### src/rtl/spike_event_encoder.sv
// spike_event_encoder: turns N parallel neuron spike lines into a serial stream
// of address events {neuron index, time-step stamp} delivered through a small
// FIFO to a valid/ready consumer. Spikes that collide with a still-pending
// spike of the same neuron set a sticky overflow flag.
//
// Optional feature macro: SPIKE_ENC_TIMESTAMP_EN
//   defined   -> time-step counter and per-entry stamp storage are built
//   undefined -> no stamp storage, timestep_tick ignored, event_ts tied to 0
module spike_event_encoder #(
  parameter int N      = 8,
  parameter int ADDR_W = 3,
  parameter int DEPTH  = 8,
  parameter int TS_W   = 8
) (
  input  logic                     clk,
  input  logic                     reset,
  input  logic                     enable,
  input  logic                     timestep_tick,
  input  logic [N-1:0]             spikes_in,
  output logic                     event_valid,
  input  logic                     event_ready,
  output logic [ADDR_W-1:0]        event_addr,
  output logic [TS_W-1:0]          event_ts,
  output logic [$clog2(DEPTH):0]   fifo_count,
  output logic                     overflow
);

  localparam int PTR_W = $clog2(DEPTH);
  localparam int CNT_W = PTR_W + 1;

  logic [N-1:0]        pending;
  logic [N-1:0]        clear_bit;
  logic [ADDR_W-1:0]   sel_idx;
  logic                push;
  logic                pop;
  logic                full;
  logic                dup_hit;
  logic [PTR_W-1:0]    wr_ptr;
  logic [PTR_W-1:0]    rd_ptr;
  logic [ADDR_W-1:0]   mem_addr [DEPTH];

`ifdef SPIKE_ENC_TIMESTAMP_EN
  logic [TS_W-1:0]     mem_ts [DEPTH];
  logic [TS_W-1:0]     ts_cnt;
`else
  logic                unused_tick;
  assign unused_tick = timestep_tick;
`endif

  assign full        = (fifo_count == CNT_W'(DEPTH));
  assign event_valid = (fifo_count != '0);
  assign pop         = event_valid && event_ready;
  assign push        = enable && (pending != '0) && (!full || pop);

  // Priority selector: lowest-index pending neuron wins, and its bit is
  // cleared only when the push actually happens.
  always_comb begin
    // NOTE: every always_comb output gets a default first so no latch is inferred.
    sel_idx   = '0;
    clear_bit = '0;
    for (int i = N - 1; i >= 0; i--) begin
      if (pending[i]) sel_idx = ADDR_W'(i);
    end
    if (push) clear_bit[sel_idx] = 1'b1;
  end

  // A new spike on a neuron whose previous spike has not yet been queued is lost.
  assign dup_hit = enable && ((spikes_in & pending & ~clear_bit) != '0);

  // Pending mask capture and sticky overflow flag.
  always_ff @(posedge clk) begin
    // NOTE: sequential state uses non-blocking assignments so all registers update together.
    if (reset) begin
      pending  <= '0;
      overflow <= 1'b0;
    end else if (enable) begin
      pending <= (pending & ~clear_bit) | spikes_in;
      if (dup_hit) overflow <= 1'b1;
    end
  end

  // FIFO pointers and occupancy; push and pop together leave the count unchanged.
  always_ff @(posedge clk) begin
    if (reset) begin
      wr_ptr     <= '0;
      rd_ptr     <= '0;
      fifo_count <= '0;
    end else begin
      if (push) wr_ptr <= wr_ptr + 1'b1;
      if (pop)  rd_ptr <= rd_ptr + 1'b1;
      case ({push, pop})
        2'b10:   fifo_count <= fifo_count + 1'b1;
        2'b01:   fifo_count <= fifo_count - 1'b1;
        default: fifo_count <= fifo_count;
      endcase
    end
  end

  // FIFO storage write port.
  always_ff @(posedge clk) begin
    // NOTE: storage is not reset; empty entries are masked at the output by event_valid.
    if (push) begin
      mem_addr[wr_ptr] <= sel_idx;
`ifdef SPIKE_ENC_TIMESTAMP_EN
      mem_ts[wr_ptr]   <= ts_cnt;
`endif
    end
  end

`ifdef SPIKE_ENC_TIMESTAMP_EN
  // Time-step counter; a push in the tick cycle stores the pre-increment value.
  always_ff @(posedge clk) begin
    if (reset) begin
      ts_cnt <= '0;
    end else if (enable && timestep_tick) begin
      ts_cnt <= ts_cnt + 1'b1;
    end
  end

  assign event_ts = event_valid ? mem_ts[rd_ptr] : '0;
`else
  assign event_ts = '0;
`endif

  assign event_addr = event_valid ? mem_addr[rd_ptr] : '0;

endmodule

### config.mk
export PLATFORM = ihp-sg13g2
export DESIGN_NAME = spike_event_encoder
export DESIGN_NICKNAME = d
export VERILOG_FILES = /design/src/rtl/spike_event_encoder.sv
export SDC_FILE = /design/constraint.sdc
export NUM_CORES = 1
export LEC_CHECK = 0
export ABC_AREA = 1
export BUFFER_PORTS_ARGS = -buffer_cell sg13g2_buf_2
export CAP_MARGIN = 20
export CORE_UTILIZATION = 40
export DETAILED_ROUTE_END_ITERATION = 16
export GPL_TIMING_DRIVEN = 1
export PLACE_DENSITY = 0.67
export REMOVE_ABC_BUFFERS = 1
export SLEW_MARGIN = 0
export SYNTH_ARGS = -nofsm -noshare
export SYNTH_HDL_FRONTEND = slang
export SYNTH_SLANG_ARGS = --single-unit
### constraint.sdc
create_clock -name clk -period 3.75 [get_ports clk]
set_clock_uncertainty 0.1 [all_clocks]
set_input_delay 0.1875 -clock clk [delete_from_list [all_inputs] [get_ports clk]]
set_output_delay 0.1875 -clock clk [all_outputs]
set_load 0.005 [all_outputs]
==> Yosys cells after proc, flatten, opt, wreduce, memory -nomap -nowiden <==
Memory sizes are Yosys's and may differ from the RTL's. A register that Yosys moved wholly into a read port is not among the register bits.
Cells that the tools add are included.
W data, S select, Z words.
{ "word_totals": {"regBits": 19, "n_memories": 1, "ramBits": 24, "out_inout_bits": 17} }
{ "mem_list": {"columns": ["name", "depth", "width", "read_ports", "rd_ports_with_merged_regs", "write_ports", "line_no", "text"], "rows": [
  ["mem_addr", 8, 3, 1, 1, 1, "40", "logic [ADDR_W-1:0] mem_addr [DEPTH];"]
]} }
{ "classes": {"eq_ne": 3, "reduce_logical": 12, "bitwise_logic": 5, "addsub": 4, "muxes": 17, "magnitude_cmp": 2} }
{ "op_table": {"columns": ["cell", "count"], "rows": [
  ["$mux W3", 11],
  ["$and A8 B8 Y8", 3],
  ["$reduce_bool A8 Y1", 2],
  ["$mux W8", 1],
  ["$not A8 Y8", 1],
  ["$or A8 B8 Y8", 1],
  ["$pmux W4 S2", 1],
  ["$add A3 B1 Y3 const B", 2],
  ["$logic_and A1 B1 Y1", 5],
  ["$add A4 B1 Y4 const B", 1],
  ["$eq A4 B4 Y1 const B", 1],
  ["$lt A3 B4 Y1 const B", 1],
  ["$reduce_bool A4 Y1", 1],
  ["$sub A4 B1 Y4 const B", 1],
  ["$demux W1 S3", 1],
  ["$ge A3 B1 Y1 const B", 1],
  ["$mux W1", 3],
  ["$eq A2 B1 Y1 const B", 1],
  ["$eq A2 B2 Y1 const B", 1],
  ["$reduce_and A2 Y1", 1],
  ["$reduce_bool A2 Y1", 1],
  ["$logic_not A1 Y1", 1],
  ["$logic_or A1 B1 Y1", 1]
]} }

==> Depth between registers and ports, before layout <==
Gate-level depths: netlist of the first run.
{ "logic_depth": {"ltp_word": 18, "mapped_depth": 16, "ltp_nobuf": 15} }

==> Least setup slack after synthesis of the first run <==
OpenSTA, ideal clock, no wires.
{ "synth_path": {"kind": "register -> register", "start": "register fifo_count[0]", "end": "register fifo_count[3]", "arrival_time_ns": 0.982, "t_required_ns": 3.520, "setup_ns": 0.130, "n_path_buf": 0, "period_less_slack_ns": 1.213, "path_stages_with_launch": 11, "slack_ns": 2.537, "cell_sequence": "dfrbpq_1 -> nor3_2 -> a21oi_2 -> nand2_2 -> nand2_2 -> nand2_2 -> a21oi_2 -> nand2_1 -> nand2_2 -> xnor2_1 -> a21oi_2"} }
{ "synth_between": {"elab_chain_cells": 6, "word_cells_on_any_way": 12, "classes_between": "add/sub: 2; eq/ne: 3; mux: 1; reduce/logical: 6"} }
{ "synth_lines": {"columns": ["element", "line_no", "text"], "rows": [
  ["start: declaration", "24", "output logic [$clog2(DEPTH):0] fifo_count,"],
  ["start signal: assignment", "92", "2'b10: fifo_count <= fifo_count + 1'b1;"],
  ["start signal: assignment", "93", "2'b01: fifo_count <= fifo_count - 1'b1;"],
  ["start signal: assignment", "94", "default: fifo_count <= fifo_count;"],
  ["$eq A4 B4 Y1 / $reduce_bool A4 Y1 (equally long branches)", "50, 51", null],
  ["$logic_not A1 Y1 / $logic_and A1 B1 Y1 (equally long branches)", "53, 52", null],
  ["$logic_or A1 B1 Y1", "53", "assign push = enable && (pending != '0) && (!full || pop);"],
  ["$logic_and A1 B1 Y1", "53", null],
  ["$eq A2 B1 Y1 / $eq A2 B2 Y1 (equally long branches)", "91", "case ({push, pop})"],
  ["$pmux W4 S2 / $reduce_bool A2 Y1 (equally long branches)", null, null]
]} }
Parallel ways exist; a longest one is shown, timed or not.
A chain may end at the register's enable or synchronous reset.

==> run_results.csv, run 1 <==
group,metric,value,unit
logic_synthesis,ys.warnings.count,1,
logic_synthesis,netlist_instances,310,
logic_synthesis,synth_area_leader_cell,"dfrbpq_1",
cts,clk_path_buf_depth,2,
routing,drtIter0Drc,90,
floorplan,taps,0,
setup_path,required,3.46,ns
layout,fillCellCount,674,
timing,final_hold_viol_count,0,
setup_path,reg2reg_from,"fifo_count[0]$_SDFFE_PP0P_",
hold_path,min_delay_worst_endpoint,"overflow$_SDFFE_PP0P_",
timing,setup_ws,2.06,ns
timing,slew_headroom,85.2,%
timing,period_share,45.0,%
power_and_ir_drop,p_switching,0.354,mW
cts,numCtsBuffers,9,
logic_synthesis,ys.flop_type,"dfrbpq_1",
floorplan,core,10900,um^2
cts,cts_setup_buffers,0,
run,cap_viol_max_count,0,
power_and_ir_drop,pwr-share-clk,14.1,%
hold_path,hold-path-cell-count,2,
cts,cts_resized,0,
timing,tns,0,ns
hold_path,worstHoldStart,"reset",
setup_path,crit_chain,"buf_1, inv_1, buf_1, a21oi_1, o21ai_1, o21ai_1, o21ai_1, a21oi_1, buf_2",
floorplan,die_width,142,um
layout,fin_area,5220,um^2
placed_design,place_ws,2.29,ns
layout,final_cell_count_no_fill,388,
status,status,"finished, final reports clean",
cts,cts.sinks,46,
timing,worst_pin_slew,0.371,ns
cts,clk_latency,0.23,ns
timing,grt_setup_unrepaired,"no",
setup_path,start_kind,"flip-flop",
layout,antenna_cells,0,
logic_synthesis,yosysTopAreaCellShare,49.2,%
global_routing,track_usage,5.10,%
cts,htreeDepth,3,
routing,routedWlPerCell,18.6,um
routing,vias,2013,
cts,ctsHoldBuffers,0,
placed_design,place.gp.congestion,0.461,
cts,cts_tree,"done",
logic_synthesis,synth_area,4580,um^2
timing,setup_viol,0,
placed_design,place_area,5080,um^2
setup_path,crit_top_cell,"o21ai_1",
routing,drt_first_pass_iters,4,
timing,drv_fanout,0,
timing,fmax,592,MHz
logic_synthesis,syn_area_per_cell,14.8,um^2
cts,root_buffer,"buf_4",
layout,layout-drive-gt1-share,18.8,%
timing,post-route-min-period,1.69,ns
cts,clkTransAtPathRegs,0.05,ns
setup_path,r2r_end,"fifo_count[3]$_SDFFE_PP0P_",
routing,drcViolationCount,0,
floorplan,ios,30,
power_and_ir_drop,internal_power,1.04,mW
routing,wl,7.21,mm
logic_synthesis,ys_ff_latch,46,
placed_design,portBuffers,20,
layout,fin_nets,401,
logic_synthesis,yosysUniqueCellTypes,27,
setup_path,rr_worst_depth,7,
setup_path,cp_top_family,"buffers and inverters",
global_routing,grt_pass1_vias,2003,
global_routing,grt_pass1_wl,11.6,mm
layout,area_growth,14.0,%
timing,finalMaxSlewViolations,0,
floorplan,dieArea,20200,um^2
placed_design,dpl.cell_count,377,
routing,vias_per_cell,5.19,
power_and_ir_drop,combPwrFrac,24.4,%
setup_path,cp_slowest_cell,"dfrbpq_1",
global_routing,grt_max_degree,9,
power_and_ir_drop,p_per_area,267,nW/um^2
logic_synthesis,yosysSeqAreaShare,49.2,%
power_and_ir_drop,pwr-share-seq,61.5,%
setup_path,endpoint_kind,"primary output",
power_and_ir_drop,p_sw_share,25.4,%
floorplan,die_y,142,um
setup_path,critPathMaxFanout,8,
floorplan,start_util,42.1,%
power_and_ir_drop,irDropWorstVdd,2920,uV
logic_synthesis,synth_area_leaders,"dfrbpq_1, a21oi_1, nand2_1, o21ai_1, nor2_1",
setup_path,rrSetupSlack,2.36,ns
setup_path,critPathKind,"flip-flop to primary output",
power_and_ir_drop,p_leak,367,nW
placed_design,hpwl,5.76,mm
global_routing,antenna_found_initial,0,
setup_path,critical_path_arrival,1.40,ns
setup_path,cp_slowest_stage_delay,0.28,ns
floorplan,rows,27,
hold_path,hp-class,"input pin to flip-flop",
power_and_ir_drop,finalPower,1.39,mW
routing,antenna_left,0,
global_routing,grt_overflow,0,
setup_path,crit_buf_inv,4,
## state kept, by name, summed over array words and instances (netlist names), named ones only
register / flops
overflow: 1
mem_addr: 24
pending: 8
wr_ptr: 3
fifo_count: 4
rd_ptr: 3
## power by group through the flow
stage,Clock [mW],Combinational [mW],Sequential (mW)
after floorplan,0,0.240,0.853
after global placement,0,0.335,0.863
after detailed placement,0,0.343,0.867
after CTS,0.205,0.345,0.858
after global routing,0.222,0.387,0.867
final,0.196,0.340,0.857
## metrics by stage
| stage | hold slack (ns) | util [%] |
|---|---|---|
| 3_3_place_gp | 0.175 | 46.7 |
| 2_1_floorplan | 0.137 | - |
| 6_report | 0.0337 | 48.0 |
| 4_1_cts | 0.0249 | 48.0 |
| 3_5_place_dp | 0.180 | 46.7 |
| 5_1_grt | 0.0191 | 48.0 |
## cell families after synthesis
family / share of synthesized area (%)
xor+xnor: 1.58
mux: 0.792
simple gates: 23.5
other cells: 0.317
flops: 49.2
compound gates: 17.1
buf+inv: 7.56
## layout by cell type, fill, tap and decap left out, types with 8 or more instances in the layout
| cell | synthesis | routed |
|---|---|---|
| nand2_2 | 12 | 12 |
| o21ai_1 | 26 | 26 |
| buf_4 | 1 | 9 |
| a21oi_1 | 46 | 46 |
| nand3_1 | 9 | 9 |
| buf_2 | 0 | 20 |
| inv_1 | 34 | 36 |
| dfrbpq_1 | 46 | 46 |
| nor2_1 | 30 | 30 |
| tiehi | 1 | 46 |
| nor2_2 | 13 | 13 |
| tielo | 1 | 8 |
| nand2_1 | 37 | 37 |
## synth_stat cells, types with 3 or more instances
library cell and instances:
a21oi_1 46, nand2_1 37, nor3_1 4, a21oi_2 5, nor3_2 7, o21ai_1 26, inv_2 4, inv_1 34
a22oi_1 4, nand2_2 12, nand2b_1 3, nor2b_1 4, nor2_2 13, nor2_1 30, nand3_1 9, buf_1 10
dfrbpq_1 46, xnor2_1 5
## metal layers
layer / up-vias / track usage (%) / routed length (um)
Metal1: 1141 / - / -
Metal2: 853 / 12.9 / 4010
Metal3: 19 / 8.02 / 3100
Metal4: 0 / 0 / 94
Metal5: - / 0 / 0
## worst max-delay path by stage
| stage | end | cells past startpoint |
|---|---|---|
| 6_report | event_addr[2] | 9 |
| 4_1_cts | event_addr[2] | 9 |
| 3_3_place_gp | event_addr[2] | 9 |
| 5_1_grt | event_addr[2] | 9 |
| 3_5_place_dp | event_addr[2] | 9 |
| 2_1_floorplan | fifo_count[3]$_SDFFE_PP0P_ | 10 |
## final cells by class
class	count	area, um^2	area share [%]
inverter	40	236	4.52
clock buffer	9	131	2.50
multi-input combinational	210	1970	37.7
clock inverter	2	10.9	0.208
timing repair buffer	27	232	4.45
sequential	46	2250	43.1
tie	54	392	7.50
## worst reg2reg max path, stage by stage, from the launching register on
cell      delay (ns)
dfrbpq_1        0.24
nor3_2          0.15
inv_1           0.06
nor2_2          0.11
nor2b_2         0.09
xnor2_1         0.32
o21ai_1         0.13
a21oi_2         0.07
Power figures use the tool's default switching activity.
==> run 2, diff against run 1 <==
- clock period: 3.75 -> 1.7 ns (I/O delays scaled with it)
==> run_results.csv, run 2 (same netlist as run 1, synthesis figures left out) <==
group,metric,value,unit
timing,worst_pin_slew,0.351,ns
global_routing,grt_util_metal4,0,%
layout,final_cell_mix,"a21oi_1, dfrbpq_1, tiehi",
floorplan,taps,0,
setup_path,crit_chain,"nor2_2, nand2_2, nor2_2, nand2_2, nor2_2, nand3_1, nand2_1, a21oi_1, dlygate4sd3_1",
global_routing,grt_overflow,0,
timing,drv_fanout,0,
timing,period_share,89.7,%
setup_path,cp_slowest_stage_delay,0.38,ns
power_and_ir_drop,irDropWorstVdd,11700,uV
cts,clk_path_buf_depth,2,
layout,layout-drive-gt1-share,18.3,%
setup_path,required,1.71,ns
floorplan,dieArea,20200,um^2
global_routing,grt_pass1_wl,12.4,mm
global_routing,grtUsagemetal2,13.4,%
global_routing,grt_max_degree,9,
floorplan,die_y,142,um
power_and_ir_drop,p_switching,0.786,mW
timing,setup_ws,0.175,ns
hold_path,hp-class,"input pin to flip-flop",
timing,tns,0,ns
timing,fmax,656,MHz
setup_path,endpoint_kind,"flip-flop",
layout,top_register,"mem_addr",
setup_path,critical_path_arrival,1.54,ns
cts,numCtsBuffers,9,
cts,clk_latency,0.23,ns
cts,root_buffer,"buf_4",
global_routing,metal3_usage,8.98,%
power_and_ir_drop,p_leak,362,nW
setup_path,reg2reg_from,"pending[2]$_SDFFE_PP0P_",
placed_design,dpl.cell_count,377,
layout,fin_area,5390,um^2
timing,post-route-min-period,1.52,ns
setup_path,cp_slowest_cell,"dlygate4sd3_1",
hold_path,hold-path-cell-count,4,
floorplan,rows,27,
timing,grt_setup_unrepaired,"no",
floorplan,start_util,42.1,%
setup_path,rrSetupSlack,0.18,ns
layout,reg_top3,"mem_addr (24), pending (8), fifo_count (4)",
layout,final_cell_count_no_fill,398,
layout,fin_nets,411,
setup_path,cp_top_family,"simple AND/OR/NAND/NOR gates",
setup_path,rr_worst_depth,9,
status,status,"finished, final reports clean",
routing,drcViolationCount,0,
floorplan,ios,30,
timing,final_hold_viol_count,0,
timing,slew_headroom,86.0,%
global_routing,track_usage,5.47,%
timing,finalMaxSlewViolations,0,
cts,clkTransAtPathRegs,0.05,ns
timing,setup_viol,0,
layout,area_growth,17.5,%
power_and_ir_drop,internal_power,2.31,mW
layout,fillCellCount,663,
routing,vias_per_cell,5.18,
placed_design,place_area,5080,um^2
routing,drtIter0Drc,128,
power_and_ir_drop,p_sw_share,25.4,%
floorplan,core,10900,um^2
layout,largest_reg_flops,24,
power_and_ir_drop,pwr-share-seq,61.2,%
cts,cts_resized,0,
setup_path,crit_buf_inv,1,
hold_path,min_delay_worst_endpoint,"rd_ptr[0]$_SDFFE_PP0P_",
placed_design,place_ws,0.302,ns
run,cap_viol_max_count,0,
setup_path,r2r_end,"pending[5]$_SDFFE_PP0P_",
power_and_ir_drop,pwr-share-clk,14.0,%
cts,htreeDepth,3,
cts,cts_tree,"done",
routing,wl,7.41,mm
routing,vias,2061,
floorplan,die_width,142,um
layout,antenna_cells,0,
timing,hold_ws,0.114,ns
setup_path,start_kind,"flip-flop",
power_and_ir_drop,combPwrFrac,24.8,%
cts,cts.sinks,46,
routing,routedWlPerCell,18.6,um
placed_design,portBuffers,20,
placed_design,hpwl,5.85,mm
global_routing,antenna_found_initial,0,
power_and_ir_drop,p_per_area,574,nW/um^2
setup_path,critPathKind,"flip-flop to flip-flop",
layout,fin_util,49.5,%
global_routing,grt_pass1_vias,2175,
routing,drt_first_pass_iters,6,
routing,antenna_left,0,
setup_path,critPathMaxFanout,5,
hold_path,worstHoldStart,"event_ready",
setup_path,crit_top_cell,"nor2_2",
global_routing,grt.busiest_layer,"Metal2",
placed_design,place.gp.congestion,0.461,
power_and_ir_drop,finalPower,3.09,mW
==> run 2: changes by cell type in the layout (fill, tap and decap cells not counted) <==
cell           delta
dlygate4sd3_1    +10
==> run 2: timing repair <==
action	in CTS	in global routing
hold buffers	10	0
hold endpoints to repair	10	0
setup buffers	0	0
==> run 2: tightest hold or removal path: stages <==
cell	delay [ns]
buf_2	0.07
nor2b_2	0.11
nor2_1	0.09
nor3_1	0.06
==> run 2: worst max path at each step <==
stage / slack [ns] / depth (start not counted) / endpoint / from
after global placement: 0.34 / 10 / mem_addr[7][2]$_DFFE_PP_ / fifo_count[0]$_SDFFE_PP0P_
after detailed placement: 0.30 / 8 / mem_addr[4][1]$_DFFE_PP_ / fifo_count[0]$_SDFFE_PP0P_
after global routing: 0.05 / 9 / pending[5]$_SDFFE_PP0P_ / pending[2]$_SDFFE_PP0P_
final: 0.18 / 9 / pending[5]$_SDFFE_PP0P_ / pending[2]$_SDFFE_PP0P_
after CTS: 0.19 / 9 / pending[5]$_SDFFE_PP0P_ / pending[2]$_SDFFE_PP0P_
after floorplan: 0.49 / 10 / fifo_count[3]$_SDFFE_PP0P_ / fifo_count[0]$_SDFFE_PP0P_
==> run 2: layout make-up <==
type	count	area (um^2)	share of cell area, %
clock buffer	9	131	2.43
clock inverter	2	10.9	0.202
inverter	40	236	4.38
multi-input combinational	210	1970	36.5
sequential	46	2250	41.8
tie	54	392	7.28
timing repair buffer	37	396	7.34
==> run 2: power groups by stage <==
stage | Sequential, mW | Combinational [mW] | Clock [mW]
global placement | 1.90 | 0.736 | 0
CTS | 1.89 | 0.778 | 0.461
global route | 1.91 | 0.878 | 0.499
detailed placement | 1.91 | 0.761 | 0
floorplan | 1.88 | 0.529 | 0
finish | 1.89 | 0.766 | 0.434
==> run 2: layer usage <==
| metal | share of wire (%) | wire (um) |
|---|---|---|
| Metal2 | 56 | 4160 |
| Metal3 | 42 | 3130 |
| Metal4 | 1.5 | 110 |
| Metal5 | 0.041 | 3 |
==> run 3, diff against run 2 <==
- CORE_ASPECT_RATIO: unset -> 0.7
==> run_results.csv, run 3 (same netlist as run 1, synthesis figures left out) <==
group,metric,value,unit
timing,period_share,83.3,%
cts,cts_resized,0,
floorplan,start_util,41.3,%
setup_path,critical_path_arrival,1.23,ns
power_and_ir_drop,internal_power,2.31,mW
floorplan,die_width,163,um
power_and_ir_drop,p_sw_share,25.7,%
timing,slew_headroom,86.2,%
routing,drtIter0Drc,59,
setup_path,critPathKind,"flip-flop to primary output",
floorplan,die_y,125,um
timing,tns,0,ns
power_and_ir_drop,pwr-share-seq,60.9,%
placed_design,place.gp.congestion,0.453,
cts,clk_latency,0.24,ns
global_routing,antenna_found_initial,0,
timing,hold_ws,0.0973,ns
layout,antenna_cells,0,
floorplan,ios,30,
cts,clk_path_buf_depth,2,
setup_path,endpoint_kind,"primary output",
global_routing,grt_overflow,0,
layout,largest_reg_flops,24,
run,cap_viol_max_count,0,
power_and_ir_drop,combPwrFrac,24.9,%
routing,vias_per_cell,5.11,
layout,top_register,"mem_addr",
floorplan,rows,23,
setup_path,required,1.51,ns
timing,setup_ws,0.283,ns
floorplan,dieArea,20300,um^2
routing,antenna_left,0,
timing,drv_fanout,0,
power_and_ir_drop,pwr-share-clk,14.2,%
floorplan,core,11100,um^2
timing,finalMaxSlewViolations,0,
setup_path,critPathMaxFanout,7,
power_and_ir_drop,p_per_area,574,nW/um^2
placed_design,place_ws,0.320,ns
global_routing,grt_pass1_wl,12.4,mm
routing,drt_first_pass_iters,4,
cts,cts_tree,"done",
placed_design,portBuffers,20,
layout,fin_area,5400,um^2
timing,grt_setup_unrepaired,"no",
setup_path,start_kind,"flip-flop",
setup_path,rr_worst_depth,12,
status,status,"finished, final reports clean",
routing,wl,7.48,mm
timing,post-route-min-period,1.42,ns
timing,fmax,706,MHz
placed_design,place_area,5080,um^2
layout,reg_top3,"mem_addr (24), pending (8), fifo_count (4)",
global_routing,grt_pass1_vias,2146,
power_and_ir_drop,p_leak,375,nW
layout,fin_nets,412,
floorplan,taps,0,
layout,fin_util,48.7,%
timing,final_hold_viol_count,0,
routing,vias,2039,
timing,setup_viol,0,
layout,area_growth,17.9,%
global_routing,grt_max_degree,9,
layout,final_cell_mix,"a21oi_1, dfrbpq_1, tiehi",
global_routing,track_usage,5.44,%
cts,cts.sinks,46,
cts,numCtsBuffers,9,
cts,root_buffer,"buf_4",
cts,htreeDepth,3,
timing,worst_pin_slew,0.346,ns
routing,routedWlPerCell,18.8,um
hold_path,hp-class,"input pin to flip-flop",
cts,clkTransAtPathRegs,0.05,ns
power_and_ir_drop,p_switching,0.796,mW
placed_design,hpwl,5.72,mm
power_and_ir_drop,irDropWorstVdd,5980,uV
routing,drcViolationCount,0,
layout,layout-drive-gt1-share,18.3,%
hold_path,hold-path-cell-count,4,
## run 3: path summary, 6_finish.rpt
| check | slack, ns | end | start |
|---|---|---|---|
| worst min register to register | 0.19 | flip-flop | rd_ptr[2]$_SDFFE_PP0P_ |
| worst max-delay path | 0.28 | event_addr[1] | flip-flop |
| worst min-delay path | 0.1 | flip-flop | event_ready |
| worst max register to register | 0.32 | overflow$_SDFFE_PP0P_ | pending[4]$_SDFFE_PP0P_ |
## run 3: per-stage QoR
stage / power [mW] / cells
after floorplan: 2.41 / 350
after global placement: 2.65 / 377
after detailed placement: 2.67 / 377
after CTS: 3.13 / 399
after global routing: 3.29 / 399
final: 3.10 / 399
## run 3: worst max-delay path, stage by stage, from the launching register on
cell      delay, ns
dfrbpq_1       0.26
inv_1          0.12
buf_1          0.15
a21oi_1        0.09
a22oi_1        0.10
a221oi_1       0.17
buf_2          0.12
## run 3: cell type report
class                   count  area, um^2
clock buffers               9         131
clock inverters             2        10.9
fillers                   678        5700
inverters                  40         236
multi-input cells         210        1970
flip-flops and latches     46        2250
tie cells                  54         392
repair buffers             38         412
## run 3: timing repair
action,CTS,global route
hold buffers,11,0
setup buffers,0,0
endpoints found under the hold margin,14,0
## run 3: layer usage
| metal | global-route usage, % | up-vias | share of wire, % | wire (um) |
|---|---|---|---|---|
| Metal1 | - | 1162 | - | - |
| Metal3 | 9.18 | 10 | 46 | 3440 |
| Metal2 | 12.9 | 867 | 54 | 4010 |
| Metal5 | 0 | - | 0 | 0 |
| Metal4 | 0 | 0 | 0.45 | 34 |
## run 3: power by group through the flow
stage                     clock [mW]  sequential (mW)  combinational [mW]
after floorplan                    0             1.88               0.529
after global placement             0             1.90               0.750
after detailed placement           0             1.91               0.761
after CTS                      0.458             1.89               0.780
after global routing           0.501             1.91               0.875
final                          0.441             1.89               0.773
